**config.mk**
```make
export PLATFORM = ihp-sg13g2
export DESIGN_NAME = i2c_tx_frame_sr
export DESIGN_NICKNAME = d
export VERILOG_FILES = /design/src/rtl/i2c_tx_pkg.sv /design/src/rtl/i2c_tx_frame_sr_sync_pts_sr.sv /design/src/rtl/i2c_tx_frame_sr.sv
export SDC_FILE = /design/constraint.sdc
export NUM_CORES = 1
export LEC_CHECK = 0
export BUFFER_PORTS_ARGS = -buffer_cell sg13g2_buf_4
export CAP_MARGIN = 10
export CORE_MARGIN = 22
export CORE_UTILIZATION = 56
export CTS_CLUSTER_DIAMETER = 80
export DETAILED_ROUTE_END_ITERATION = 8
export PLACE_DENSITY_LB_ADDON = 0.2
export SLEW_MARGIN = 20
export SYNTH_ARGS = -nofsm -noshare
export SYNTH_HDL_FRONTEND = slang
export SYNTH_HIERARCHICAL = 1
export SYNTH_SLANG_ARGS = --single-unit
export TNS_END_PERCENT = 20
```
**constraint.sdc**
```tcl
create_clock -name clk -period 1.4 [get_ports clk]
set_clock_uncertainty 0.05 [all_clocks]
set_input_delay 0.28 -clock clk [delete_from_list [all_inputs] [get_ports clk]]
set_output_delay 0.28 -clock clk [all_outputs]
set_load 0.05 [all_outputs]
```
**src/rtl/i2c_tx_pkg.sv**
```systemverilog
// Shared types and constants for the I2C transmit frame shifter.
package i2c_tx_pkg;

    typedef enum logic [1:0] {
        IDLE,
        SHIFT,
        ACK_SAMPLE,
        ACK_END
    } state_t;

    // SDA level the master drives in the ACK slot to acknowledge a byte
    localparam logic ACK_LEVEL = 1'b0;

endpackage

```
**src/rtl/i2c_tx_frame_sr_sync_pts_sr.sv**
```systemverilog
// Parallel-to-serial register: load a word, shift one bit per request, fill with ones.
// Exposes the head bit the register will hold after this cycle so the owner can register it.
module sync_pts_sr #(
    parameter int DATA_WIDTH = 64,
    parameter int SHIFT_MSB  = 1
) (
    input  logic                  clk,
    input  logic                  rst,
    input  logic                  load,
    input  logic [DATA_WIDTH-1:0] data,
    input  logic                  shift_en,
    output logic                  head_next
);

    logic [DATA_WIDTH-1:0] sr;
    logic [DATA_WIDTH-1:0] sr_next;
    logic [DATA_WIDTH-1:0] shifted;

    generate
        if (SHIFT_MSB != 0) begin : g_msb
            assign shifted   = {sr[DATA_WIDTH-2:0], 1'b1};
            assign head_next = sr_next[DATA_WIDTH-1];
        end else begin : g_lsb
            assign shifted   = {1'b1, sr[DATA_WIDTH-1:1]};
            assign head_next = sr_next[0];
        end
    endgenerate

    always_comb begin
        sr_next = sr;
        if (load)
            sr_next = data;
        else if (shift_en)
            sr_next = shifted;
    end

    always_ff @(posedge clk) begin
        if (rst)
            sr <= '1;
        else
            sr <= sr_next;
    end

endmodule

```
**src/rtl/i2c_tx_frame_sr.sv**
```systemverilog
// I2C slave transmit shifter: sends a word as bytes on SCL falling edges,
// releases SDA for each ACK slot and aborts the frame on NACK.
module i2c_tx_frame_sr
    import i2c_tx_pkg::*;
#(
    parameter int DATA_WIDTH = 64,
    parameter int BYTE_BITS  = 8,
    parameter int SHIFT_MSB  = 1,
    parameter bit IDLE_VAL   = 1'b1
) (
    input  logic                  clk,
    input  logic                  rst,
    input  logic                  load_data,
    input  logic [DATA_WIDTH-1:0] tx_data,
    input  logic                  tx_enable,
    input  logic                  falling_edge_found,
    input  logic                  rising_edge_found,
    input  logic                  sda_in,
    output logic                  tx_out,
    output logic                  busy,
    output logic                  byte_done,
    output logic                  frame_done,
    output logic                  ack_error
);

    localparam int NUM_BYTES = DATA_WIDTH / BYTE_BITS;
    localparam int BIT_W     = (BYTE_BITS > 1) ? $clog2(BYTE_BITS) : 1;
    localparam int BYTE_W    = (NUM_BYTES > 1) ? $clog2(NUM_BYTES) : 1;
    localparam logic [BIT_W-1:0]  BIT_LAST  = BIT_W'(BYTE_BITS - 1);
    localparam logic [BYTE_W-1:0] BYTE_LAST = BYTE_W'(NUM_BYTES - 1);

    state_t              state, state_next;
    logic [BIT_W-1:0]    bit_cnt, bit_cnt_next;
    logic [BYTE_W-1:0]   byte_cnt, byte_cnt_next;
    logic                ack, ack_next;
    logic                load_en, shift_en, head_next;
    logic                byte_done_next, frame_done_next, ack_error_next;
    logic                tx_next;
    logic                fe, re;

    assign fe = falling_edge_found & tx_enable;
    assign re = rising_edge_found & tx_enable;

    sync_pts_sr #(
        .DATA_WIDTH (DATA_WIDTH),
        .SHIFT_MSB  (SHIFT_MSB)
    ) u_sr (
        .clk       (clk),
        .rst       (rst),
        .load      (load_en),
        .data      (tx_data),
        .shift_en  (shift_en),
        .head_next (head_next)
    );

    always_comb begin
        state_next      = state;
        bit_cnt_next    = bit_cnt;
        byte_cnt_next   = byte_cnt;
        ack_next        = ack;
        load_en         = 1'b0;
        shift_en        = 1'b0;
        byte_done_next  = 1'b0;
        frame_done_next = 1'b0;
        ack_error_next  = 1'b0;
        case (state)
            IDLE: begin
                if (load_data) begin
                    load_en       = 1'b1;
                    bit_cnt_next  = '0;
                    byte_cnt_next = '0;
                    state_next    = SHIFT;
                end
            end
            SHIFT: begin
                // The last bit's falling edge opens the ACK slot without shifting;
                // the shift for the next byte happens when the ACK slot closes.
                if (fe) begin
                    if (bit_cnt == BIT_LAST) begin
                        bit_cnt_next = '0;
                        state_next   = ACK_SAMPLE;
                    end else begin
                        shift_en     = 1'b1;
                        bit_cnt_next = bit_cnt + 1'b1;
                    end
                end
            end
            ACK_SAMPLE: begin
                if (re) begin
                    ack_next   = (sda_in == ACK_LEVEL);
                    state_next = ACK_END;
                end
            end
            ACK_END: begin
                if (fe) begin
                    if (!ack) begin
                        ack_error_next = 1'b1;
                        state_next     = IDLE;
                    end else if (byte_cnt == BYTE_LAST) begin
                        byte_done_next  = 1'b1;
                        frame_done_next = 1'b1;
                        state_next      = IDLE;
                    end else begin
                        byte_done_next = 1'b1;
                        byte_cnt_next  = byte_cnt + 1'b1;
                        shift_en       = 1'b1;
                        state_next     = SHIFT;
                    end
                end
            end
            default: state_next = IDLE;
        endcase
        tx_next = (state_next == SHIFT) ? head_next : IDLE_VAL;
    end

    always_ff @(posedge clk) begin
        if (rst) begin
            state      <= IDLE;
            bit_cnt    <= '0;
            byte_cnt   <= '0;
            ack        <= 1'b0;
            tx_out     <= IDLE_VAL;
            busy       <= 1'b0;
            byte_done  <= 1'b0;
            frame_done <= 1'b0;
            ack_error  <= 1'b0;
        end else begin
            state      <= state_next;
            bit_cnt    <= bit_cnt_next;
            byte_cnt   <= byte_cnt_next;
            ack        <= ack_next;
            tx_out     <= tx_next;
            busy       <= (state_next != IDLE);
            byte_done  <= byte_done_next;
            frame_done <= frame_done_next;
            ack_error  <= ack_error_next;
        end
    end

endmodule

```
==> out/qor.log, run 1 <==
qor: run_status.outcome finished, violations left
qor: run_status.violations fanout limit
qor: sta.post-route-min-period 1330 ps
qor: worst_setup_path.slowest_delay 210 ps
qor: worst_setup_path.crit_path_start_kind flop
qor: sta.maxClockFrequency 0.750 GHz
qor: logic_synthesis.synth_top_cells_by_count dfrbpq_1 (78), a21oi_1 (67), o21ai_1 (67)
qor: die.io_pins 76
qor: global_routing.grt_pass1_vias 3649
qor: pwr.p_leak 241 nW
qor: detailed_routing.detail_route.iter0.violations 166
qor: logic_synthesis.synthesis.area_per_instance 16.5 sq um
qor: pwr.sw_ratio 0.167
qor: logic_synthesis.postSynth.topFlopCell dfrbpq_1
qor: worst_setup_path.ff2ff_setup_slack 70 ps
qor: detailed_routing.wl_per_cell 21.7 um
qor: detailed_routing.post-route-drc-count 0
qor: worst_setup_path.largest_fanout_on_the_critical_path 8
qor: die.fp-row-count 29
qor: worst_setup_path.timing.rr.start state[1]
qor: logic_synthesis.synth.lib_cells_used.distinct 27
qor: global_routing.first_pass_grt_wire_length 22600 um
qor: worst_setup_path.cp.arrival 1500 ps
qor: die.floorplan.die.width 158 um
qor: logic_synthesis.ranking_of_synthesized_cells_by_area dfrbpq_1 (53%), a21oi_1 (8.4%), o21ai_1 (8.4%)
qor: clocking.cts_buffer_depth 2
qor: sta.timing.setup.tns 0 ps
qor: global_routing.grt_overflow_total 0
qor: worst_setup_path.cpMaxStageDelayCell dfrbpq_2
qor: worst_setup_path.critical_path_class reg -> reg
qor: die.initial_core_util 0.582
qor: pwr.p_int 4.11 mW
qor: sta.grt_setup_unrepaired true
qor: die.dieHeight 158 um
qor: placed_design.place_hpwl 11300 um
qor: detailed_routing.dr_total_vias 3618
qor: finish.area.growth.synth_to_final 35.3%
qor: flow_run.maxCapViolCount 0
qor: worst_setup_path.critPathCaptureType flop
qor: pwr.power.total 4.93 mW
qor: worst_setup_path.rr_worst_depth 9
qor: logic_synthesis.synth.top_cell.area_share 0.529
qor: pwr.vdd_ir_drop_max 6.93 mV
qor: finish.layout-drive-gt1-share 0.206
qor: pwr.pwr_cell_area 504 nW/um^2
qor: clocking.cts_clock_pin_slew_for_the_worst_setup_and_hold_paths 30 ps
qor: global_routing.grt_max_degree 17
qor: placed_design.place_inst 632
qor: detailed_routing.postRouteWirelength 14200 um
qor: hold_path.hold_start tx_data[49]
qor: clocking.cts_tree done
qor: die.fp.dieArea 24800 sq um
qor: pwr.power_switching 826 uW
qor: logic_synthesis.yosys_register_bits 78
qor: sta.final_hold_viol_count 0
qor: clocking.cts_hold_buf 0
qor: pwr.combinationalPowerShare 0.104
qor: finish.design.final.nets 725
qor: sta.drv_slew 0
qor: worst_setup_path.wp_data_required 1560 ps
qor: placed_design.place.port_buffers 75
qor: sta.setup_violating_endpoint_count_in_the_final_report 0
qor: worst_setup_path.worst_r2r_endpoint u_sr/sr[38]
qor: clocking.clk-insertion-delay-late 330 ps
qor: finish.final_cell_count_no_fill 654
qor: logic_synthesis.synth_top_area_cell dfrbpq_1
qor: worst_setup_path.critical_path.cell_chain and3_1, and2_2, nor2_1, nor2_2, buf_8, buf_1, nand2b_1, o21ai_1, a21oi_1
qor: finish.antenna-diode-count 0
qor: die.core_area 12400 sq um
qor: logic_synthesis.synthesis_warnings 4
qor: sta.timing.final.crit_share 0.952
qor: hold_path.min-delay-path-class in -> reg
qor: clocking.clock-root-buffer buf_4
qor: global_routing.grt.total_usage 0.0808
qor: sta.fanout_violations 1
qor: placed_design.detailedPlace.worstSlack -15.0 ps
qor: global_routing.antenna_found_initial 0
qor: hold_path.worst_hold_path.endpoint u_sr/sr[49]
qor: sta.worst_pin_slew 297 ps
qor: die.number_of_tap_instances 0
qor: logic_synthesis.synth.most_common_cell dfrbpq_1
qor: clocking.number_of_cts_inserted_buffers 17
qor: detailed_routing.first_pass_iters 4
qor: detailed_routing.drtAntennaViolNets 0
qor: placed_design.globalplace.congestion 0.514
qor: hold_path.holdPathStages 3
qor: pwr.clock_power_share 0.289
qor: clocking.h-tree-depth 4
qor: clocking.cts.sink_count 78
qor: pwr.power_frac_seq 0.607
qor: sta.final_setup_slack_of_the_worst_path 66.7 ps
qor: logic_synthesis.syn-cell-area 7230 sq um
qor: sta.maxSlewHeadroom 0.881
qor: logic_synthesis.synth_cells 438
qor: logic_synthesis.synth_seq_area_share 0.529
qor: detailed_routing.route.detailed.vias_per_inst 5.53
## worst max-delay path: cells and delay by family (launching register included)
kind                   cells  cell delay [ps]
DFF                        1              210
buffers and inverters      2              270
AOI/OAI and AO/OA          2              170
and+or+nand+nor            5              520
## logic make-up (layout without fill, tap and decap cells)
logic type,count (synthesis),after routing,synth area share
DFF,78,78,0.529
buffers and inverters,46,186,0.0695
other,2,78,0.00201
and+or+nand+nor,170,170,0.215
AOI/OAI and AO/OA,139,139,0.177
muxes,3,3,0.00753
## layout by cell type, fill, tap and decap left out, drive strengths merged
master and n:
o21ai 67, and2 2, a22oi 2, nor3 65, nand2b 65, and3 2
a221oi 3, a21oi 67, nand3b 2, buf 175, nand4 2, or3 2
nand2 5, nor2 10, inv 11, nor2b 3, mux2 3, nor4 4
tiehi 78, nand3 8, dfrbpq 78
## power by group through the flow
stage / Sequential, mW / Clock, mW / Combinational (mW)
2_1_floorplan: 3.02 / 0 / 0.268
3_3_place_gp: 3.02 / 0 / 0.479
3_5_place_dp: 3.02 / 0 / 0.493
4_1_cts: 2.99 / 1.44 / 0.498
5_1_grt: 3.00 / 1.52 / 0.562
6_report: 2.99 / 1.42 / 0.514
## what timing repair did
| item | CTS | global route |
|---|---|---|
| endpoints found under the setup margin | 10 | 50 |
| pin swaps | 0 | 4 |
| resized for setup | 1 | 12 |
| setup buffers | 0 | 3 |
## sequential cells by signal, summed over array words and instances (netlist names)
signal	cells
u_sr/sr	64
byte_cnt	3
ack_error	1
busy	1
ack	1
bit_cnt	3
frame_done	1
state	2
tx_out	1
byte_done	1
## final cells by class
class | count | area (sq um)
Clock inverter | 2 | 10.9
Fill cell | 529 | 2640
Multi-Input combinational cell | 312 | 2890
Inverter | 9 | 56.2
Tie cell | 78 | 566
Sequential cell | 78 | 3820
Timing Repair Buffer | 158 | 2030
Clock buffer | 17 | 392
## layer usage
metal / routed length, um / global-route usage / vias up
Metal5: 0 / 0 / -
Metal4: 258 / 0.00113 / 0
Metal3: 5500 / 0.111 / 72
Metal2: 8430 / 0.225 / 1584
Metal1: - / - / 1962
## through the flow
stage,cell area [sq um],utilization,hold slack (ps)
2_1_floorplan,7780,-,228
3_3_place_gp,9270,0.747,248
3_5_place_dp,9270,0.747,246
4_1_cts,9680,0.780,78.0
5_1_grt,9780,0.787,66.7
6_report,9780,0.787,88.2
## worst max path at each step
stage                    from          end  slack, ps
CTS                  state[1]  u_sr/sr[34]         40
floorplan            state[1]       tx_out        110
global route         state[1]  u_sr/sr[47]        -10
detailed placement  load_data   u_sr/sr[1]        -20
global placement    load_data  u_sr/sr[33]         60
finish               state[1]  u_sr/sr[38]         70
Note: power is estimated with default switching activity, not from simulation.
==> inputs of run 2 (changes only) <==
--- a/config.mk
+++ b/config.mk
@@ -7,8 +7,9 @@
 export LEC_CHECK = 0
 export BUFFER_PORTS_ARGS = -buffer_cell sg13g2_buf_4
 export CAP_MARGIN = 10
+export CORE_ASPECT_RATIO = 0.8
 export CORE_MARGIN = 22
-export CORE_UTILIZATION = 56
+export CORE_UTILIZATION = 30
 export CTS_CLUSTER_DIAMETER = 80
 export DETAILED_ROUTE_END_ITERATION = 8
 export PLACE_DENSITY_LB_ADDON = 0.2
==> out/qor.log, run 2 (same netlist as run 1, synthesis figures left out) <==
qor: run_status.outcome finished, violations left
qor: run_status.violations fanout limit
qor: worst_setup_path.crit_path_start_kind flop
qor: sta.hold_ws 91.9 ps
qor: detailed_routing.detail_route.iter0.violations 110
qor: die.fp.dieArea 39800 sq um
qor: placed_design.detailedPlace.worstSlack 47.3 ps
qor: sta.maxClockFrequency 0.757 GHz
qor: sta.timing.final.crit_share 0.943
qor: flow_run.maxCapViolCount 0
qor: die.core_area 23600 sq um
qor: clocking.cts_buffer_depth 2
qor: worst_setup_path.wp_data_required 1520 ps
qor: detailed_routing.route.detailed.vias_per_inst 5.31
qor: sta.fanout_violations 1
qor: sta.final_setup_slack_of_the_worst_path 79.2 ps
qor: finish.nFillCells 1441
qor: placed_design.place.port_buffers 75
qor: sta.post-route-min-period 1320 ps
qor: clocking.h-tree-depth 4
qor: finish.design.final.nets 717
qor: detailed_routing.wl_per_cell 22.6 um
qor: die.io_pins 76
qor: global_routing.grt_pass1_vias 3737
qor: detailed_routing.postRouteWirelength 14600 um
qor: sta.maxSlewHeadroom 0.921
qor: clocking.cts_tree done
qor: worst_setup_path.critPathCaptureType flop
qor: clocking.cts.sink_count 78
qor: finish.antenna-diode-count 0
qor: sta.setup_violating_endpoint_count_in_the_final_report 0
qor: global_routing.grt.total_usage 0.0513
qor: global_routing.grt_overflow_total 0
qor: finish.area.growth.synth_to_final 40.0%
qor: clocking.number_of_cts_inserted_buffers 17
qor: finish.largest_register_ff_count 64
qor: finish.mostFrequentLayoutCells buf_4 (82), tiehi (78), dfrbpq_1 (77)
qor: pwr.vdd_ir_drop_max 6.76 mV
qor: detailed_routing.dr_total_vias 3433
qor: placed_design.globalplace.congestion 0.522
qor: detailed_routing.first_pass_iters 4
qor: clocking.clock-root-buffer buf_8
qor: clocking.clk-insertion-delay-late 300 ps
qor: detailed_routing.drtAntennaViolNets 0
qor: global_routing.antenna_found_initial 0
qor: pwr.pwr_cell_area 589 nW/um^2
qor: die.number_of_tap_instances 0
qor: global_routing.first_pass_grt_wire_length 23200 um
qor: detailed_routing.post-route-drc-count 0
qor: die.fp-row-count 36
qor: worst_setup_path.largest_fanout_on_the_critical_path 7
qor: finish.final_common_cell buf_4
qor: die.initial_core_util 0.306
qor: sta.final_hold_viol_count 0
qor: worst_setup_path.critical_path_class reg -> reg
qor: pwr.p_leak 916 nW
qor: finish.register_name_with_the_most_flops u_sr/sr
qor: clocking.cts_clock_pin_slew_for_the_worst_setup_and_hold_paths 30 ps
qor: placed_design.place_hpwl 11600 um
qor: sta.drv_slew 0
qor: finish.layout_top_registers u_sr/sr x64, bit_cnt x3, byte_cnt x3
qor: finish.layout-drive-gt1-share 0.200
qor: hold_path.min-delay-path-class in -> reg
qor: die.floorplan.die.width 218 um
qor: worst_setup_path.cp.arrival 1440 ps
qor: global_routing.grt_max_degree 17
qor: pwr.power.total 5.95 mW
qor: sta.worst_pin_slew 199 ps
qor: die.dieHeight 183 um
run 2: changes by cell type in the layout (fill, tap and decap cells not counted), sizes merged:
cell,change
buf,-8
run 2: layer usage:
layer,global-route usage,vias up,wire length (um)
Metal5,0,-,0
Metal4,0,0,65
Metal3,0.0891,26,7000
Metal2,0.119,1475,7560
Metal1,-,1932,-
run 2: final timing paths:
path                   start         end  slack, ps  cells after the start
setup / recovery    state[1]  u_sr/sr[9]         80                     11
hold / removal           rst    state[1]         90                      2
setup reg to reg    state[1]  u_sr/sr[9]         80                     11
hold reg to reg   bit_cnt[2]  bit_cnt[2]        260                      2
run 2: final cells by class:
class	instances	area, sq um	share of cell area
multi-input combinational	312	2890	0.286
clock buffer	17	749	0.0741
clock inverter	2	10.9	0.00108
sequential	78	3820	0.378
timing repair buffer	150	2020	0.200
inverter	9	54.4	0.00538
tie	78	566	0.0560
run 2: timing repair:
action | CTS | global route
gates resized for setup | 0 | 2
setup buffers | 0 | 1
hold buffers | 0 | 0
setup endpoints to repair | 0 | 20
run 2: stage by stage:
step | instance area, sq um | utilization | setup TNS [ps] | std cells
floorplan | 7780 | - | 0 | 514
global placement | 9340 | 0.396 | 0 | 626
detailed placement | 9340 | 0.396 | 0 | 626
CTS | 10100 | 0.428 | 0 | 645
global route | 10100 | 0.429 | -41.6 | 646
finish | 10100 | 0.429 | 0 | 646
run 2: power by group:
part / total, mW / switching (mW) / internal (mW)
clock network: 2.45 / 0.739 / 1.71
logic: 0.505 / 0.225 / 0.280
registers: 3.00 / 0.0358 / 2.96
run 2: worst max-delay path, stage by stage, from the launching register on:
cell	delay [ps]
dfrbpq_1	200
and3_1	160
and2_1	110
nor2_1	50
nor2_2	60
buf_8	100
buf_16	80
buf_8	80
buf_1	110
nand2b_1	80
o21ai_1	50
a21oi_1	70
==> inputs of run 3 (changes only) <==
--- a/config.mk
+++ b/config.mk
@@ -5,13 +5,13 @@
 export SDC_FILE = /design/constraint.sdc
 export NUM_CORES = 1
 export LEC_CHECK = 0
-export BUFFER_PORTS_ARGS = -buffer_cell sg13g2_buf_4
 export CAP_MARGIN = 10
 export CORE_ASPECT_RATIO = 0.8
 export CORE_MARGIN = 22
 export CORE_UTILIZATION = 30
 export CTS_CLUSTER_DIAMETER = 80
 export DETAILED_ROUTE_END_ITERATION = 8
+export DONT_BUFFER_PORTS = 1
 export PLACE_DENSITY_LB_ADDON = 0.2
 export SLEW_MARGIN = 20
 export SYNTH_ARGS = -nofsm -noshare
==> out/qor.log, run 3 (same netlist as run 1, synthesis figures left out) <==
qor: placed_design.place.port_buffers 0
qor: die.fp-row-count 36
qor: finish.final_cell_count_no_fill 556
qor: pwr.power_switching 955 uW
qor: clocking.cts_buffer_depth 2
qor: worst_setup_path.critical_path.cell_chain and3_1, and2_1, nor2_1, nor2_1, buf_8, buf_4, buf_2, nand2b_1, o21ai_1, a21oi_1
qor: placed_design.place_hpwl 10700 um
qor: die.initial_core_util 0.306
qor: placed_design.globalplace.congestion 0.522
qor: worst_setup_path.crit_path_start_kind flop
qor: clocking.cts.sink_count 78
qor: clocking.clk-insertion-delay-late 300 ps
qor: die.floorplan.die.width 218 um
qor: pwr.power.total 5.78 mW
qor: global_routing.grt_overflow_total 0
qor: die.dieHeight 183 um
qor: sta.worst_pin_slew 225 ps
qor: global_routing.first_pass_grt_wire_length 22100 um
qor: sta.setup_violating_endpoint_count_in_the_final_report 0
qor: worst_setup_path.wp_data_required 1530 ps
qor: clocking.cts_clock_pin_slew_for_the_worst_setup_and_hold_paths 30 ps
qor: clocking.cts_tree done
qor: flow_run.maxCapViolCount 0
qor: finish.area.growth.synth_to_final 20.3%
qor: run_status.violations fanout limit
qor: sta.post-route-min-period 1300 ps
qor: detailed_routing.detail_route.iter0.violations 124
qor: detailed_routing.wl_per_cell 25.3 um
qor: die.number_of_tap_instances 0
qor: sta.hold_ws 1.28 ps
qor: sta.maxSlewHeadroom 0.910
qor: detailed_routing.metal2_length 7340 um
qor: placed_design.place_inst 536
qor: pwr.sw_ratio 0.165
qor: clocking.clock-root-buffer buf_8
qor: finish.antenna-diode-count 0
qor: detailed_routing.metal3_length 6710 um
qor: clocking.h-tree-depth 4
qor: worst_setup_path.slowest_delay 190 ps
qor: detailed_routing.route.detailed.vias_per_inst 5.58
qor: finish.nFillCells 1528
qor: global_routing.grt_max_degree 78
qor: pwr.p_int 4.83 mW
qor: global_routing.grt_pass1_vias 3401
qor: run_status.outcome finished, violations left
qor: pwr.p_leak 975 nW
qor: finish.mostFrequentLayoutCells dfrbpq_1 (78), tiehi (78), a21oi_1 (67), o21ai_1 (67)
qor: pwr.power_frac_seq 0.520
qor: detailed_routing.dr_total_vias 3103
qor: worst_setup_path.cpMaxStageDelayCell dfrbpq_1
qor: clocking.number_of_cts_inserted_buffers 17
qor: worst_setup_path.crit_path_most_repeated_cell nor2_1
qor: detailed_routing.drtAntennaViolNets 0
qor: detailed_routing.first_pass_iters 4
qor: worst_setup_path.critPathCaptureType flop
qor: finish.layout_top_registers u_sr/sr x64, bit_cnt x3, byte_cnt x3
qor: finish.layout-drive-gt1-share 0.0881
qor: pwr.clock_power_share 0.425
qor: global_routing.antenna_found_initial 0
qor: sta.final_hold_viol_count 0
qor: die.fp.dieArea 39800 sq um
qor: global_routing.grt.total_usage 0.0498
qor: finish.design.final.nets 627
qor: worst_setup_path.critical_path_class reg -> reg
qor: finish.register_name_with_the_most_flops u_sr/sr
qor: worst_setup_path.largest_fanout_on_the_critical_path 8
qor: die.core_area 23600 sq um
qor: sta.timing.setup.tns 0 ps
qor: die.io_pins 76
qor: detailed_routing.post-route-drc-count 0
qor: pwr.pwr_cell_area 665 nW/um^2
qor: worst_setup_path.cp.arrival 1420 ps
qor: detailed_routing.postRouteWirelength 14100 um
qor: finish.fin_util 0.369
qor: sta.fanout_violations 1
qor: finish.largest_register_ff_count 64
qor: sta.drv_slew 0
qor: sta.timing.final.crit_share 0.925
qor: hold_path.min-delay-path-class in -> reg
qor: detailed_routing.route.metal4.wl 7 um
qor: sta.maxClockFrequency 0.772 GHz
qor: pwr.vdd_ir_drop_max 7.85 mV
qor: pwr.combinationalPowerShare 0.056
-- run 3: changes by cell type in the layout (fill, tap and decap cells not counted), sizes merged --
| cell | before | now |
|---|---|---|
| buf | 167 | 76 |
| dlygate4sd3 | 0 | 1 |
-- run 3: per-stage QoR --
stage	cell area, sq um	setup WS, ps
global placement	7900	42.1
global route	8700	-1.73
detailed placement	7900	43.2
finish	8700	105
floorplan	7780	107
CTS	8660	34.7
-- run 3: metal layers --
metal / global-route usage / part of all wire / vias up
Metal1: - / - / 1750
Metal2: 0.117 / 0.52 / 1349
Metal3: 0.0858 / 0.48 / 4
Metal4: 0 / 0.00050 / 0
Metal5: 0 / 0 / -
-- run 3: timing repair --
item	in CTS	in global routing
hold endpoints to repair	0	1
hold buffers	0	1
resized for setup	0	10
setup buffers	0	0
setup endpoints to repair	0	34
-- run 3: final cells by class --
cell class                 count  area (sq um)  area share
tie                           78           566      0.0651
sequential                    78          3820       0.439
clock buffer                  17           749      0.0862
clock inverter                 2          10.9     0.00125
inverter                       9          56.2     0.00647
timing repair buffer          60           601      0.0691
multi-input combinational    312          2890       0.333
-- run 3: final timing paths --
| check | startpoint | end | slack (ps) | cells after the start |
|---|---|---|---|---|
| setup / recovery | state[1] | u_sr/sr[20] | 100 | 10 |
| hold / removal | rst | bit_cnt[1] | 1 | 1 |
| setup reg to reg | state[1] | u_sr/sr[20] | 100 | 10 |
| hold reg to reg | bit_cnt[2] | bit_cnt[2] | 260 | 2 |
-- run 3: power groups by stage --
stage | logic (mW) | registers (mW) | clock network, mW
floorplan | 0.268 | 3.02 | 0
global placement | 0.313 | 3.02 | 0
detailed placement | 0.318 | 3.03 | 0
CTS | 0.319 | 3.00 | 2.52
global route | 0.365 | 3.01 | 2.63
finish | 0.323 | 3.00 | 2.45
-- run 3: worst max-delay path, delay by kind of cell (launching register included) --
kind / cells / cell delay, ps
buf+inv: 3 / 340
flops: 1 / 190
compound gates: 2 / 120
simple gates: 5 / 460
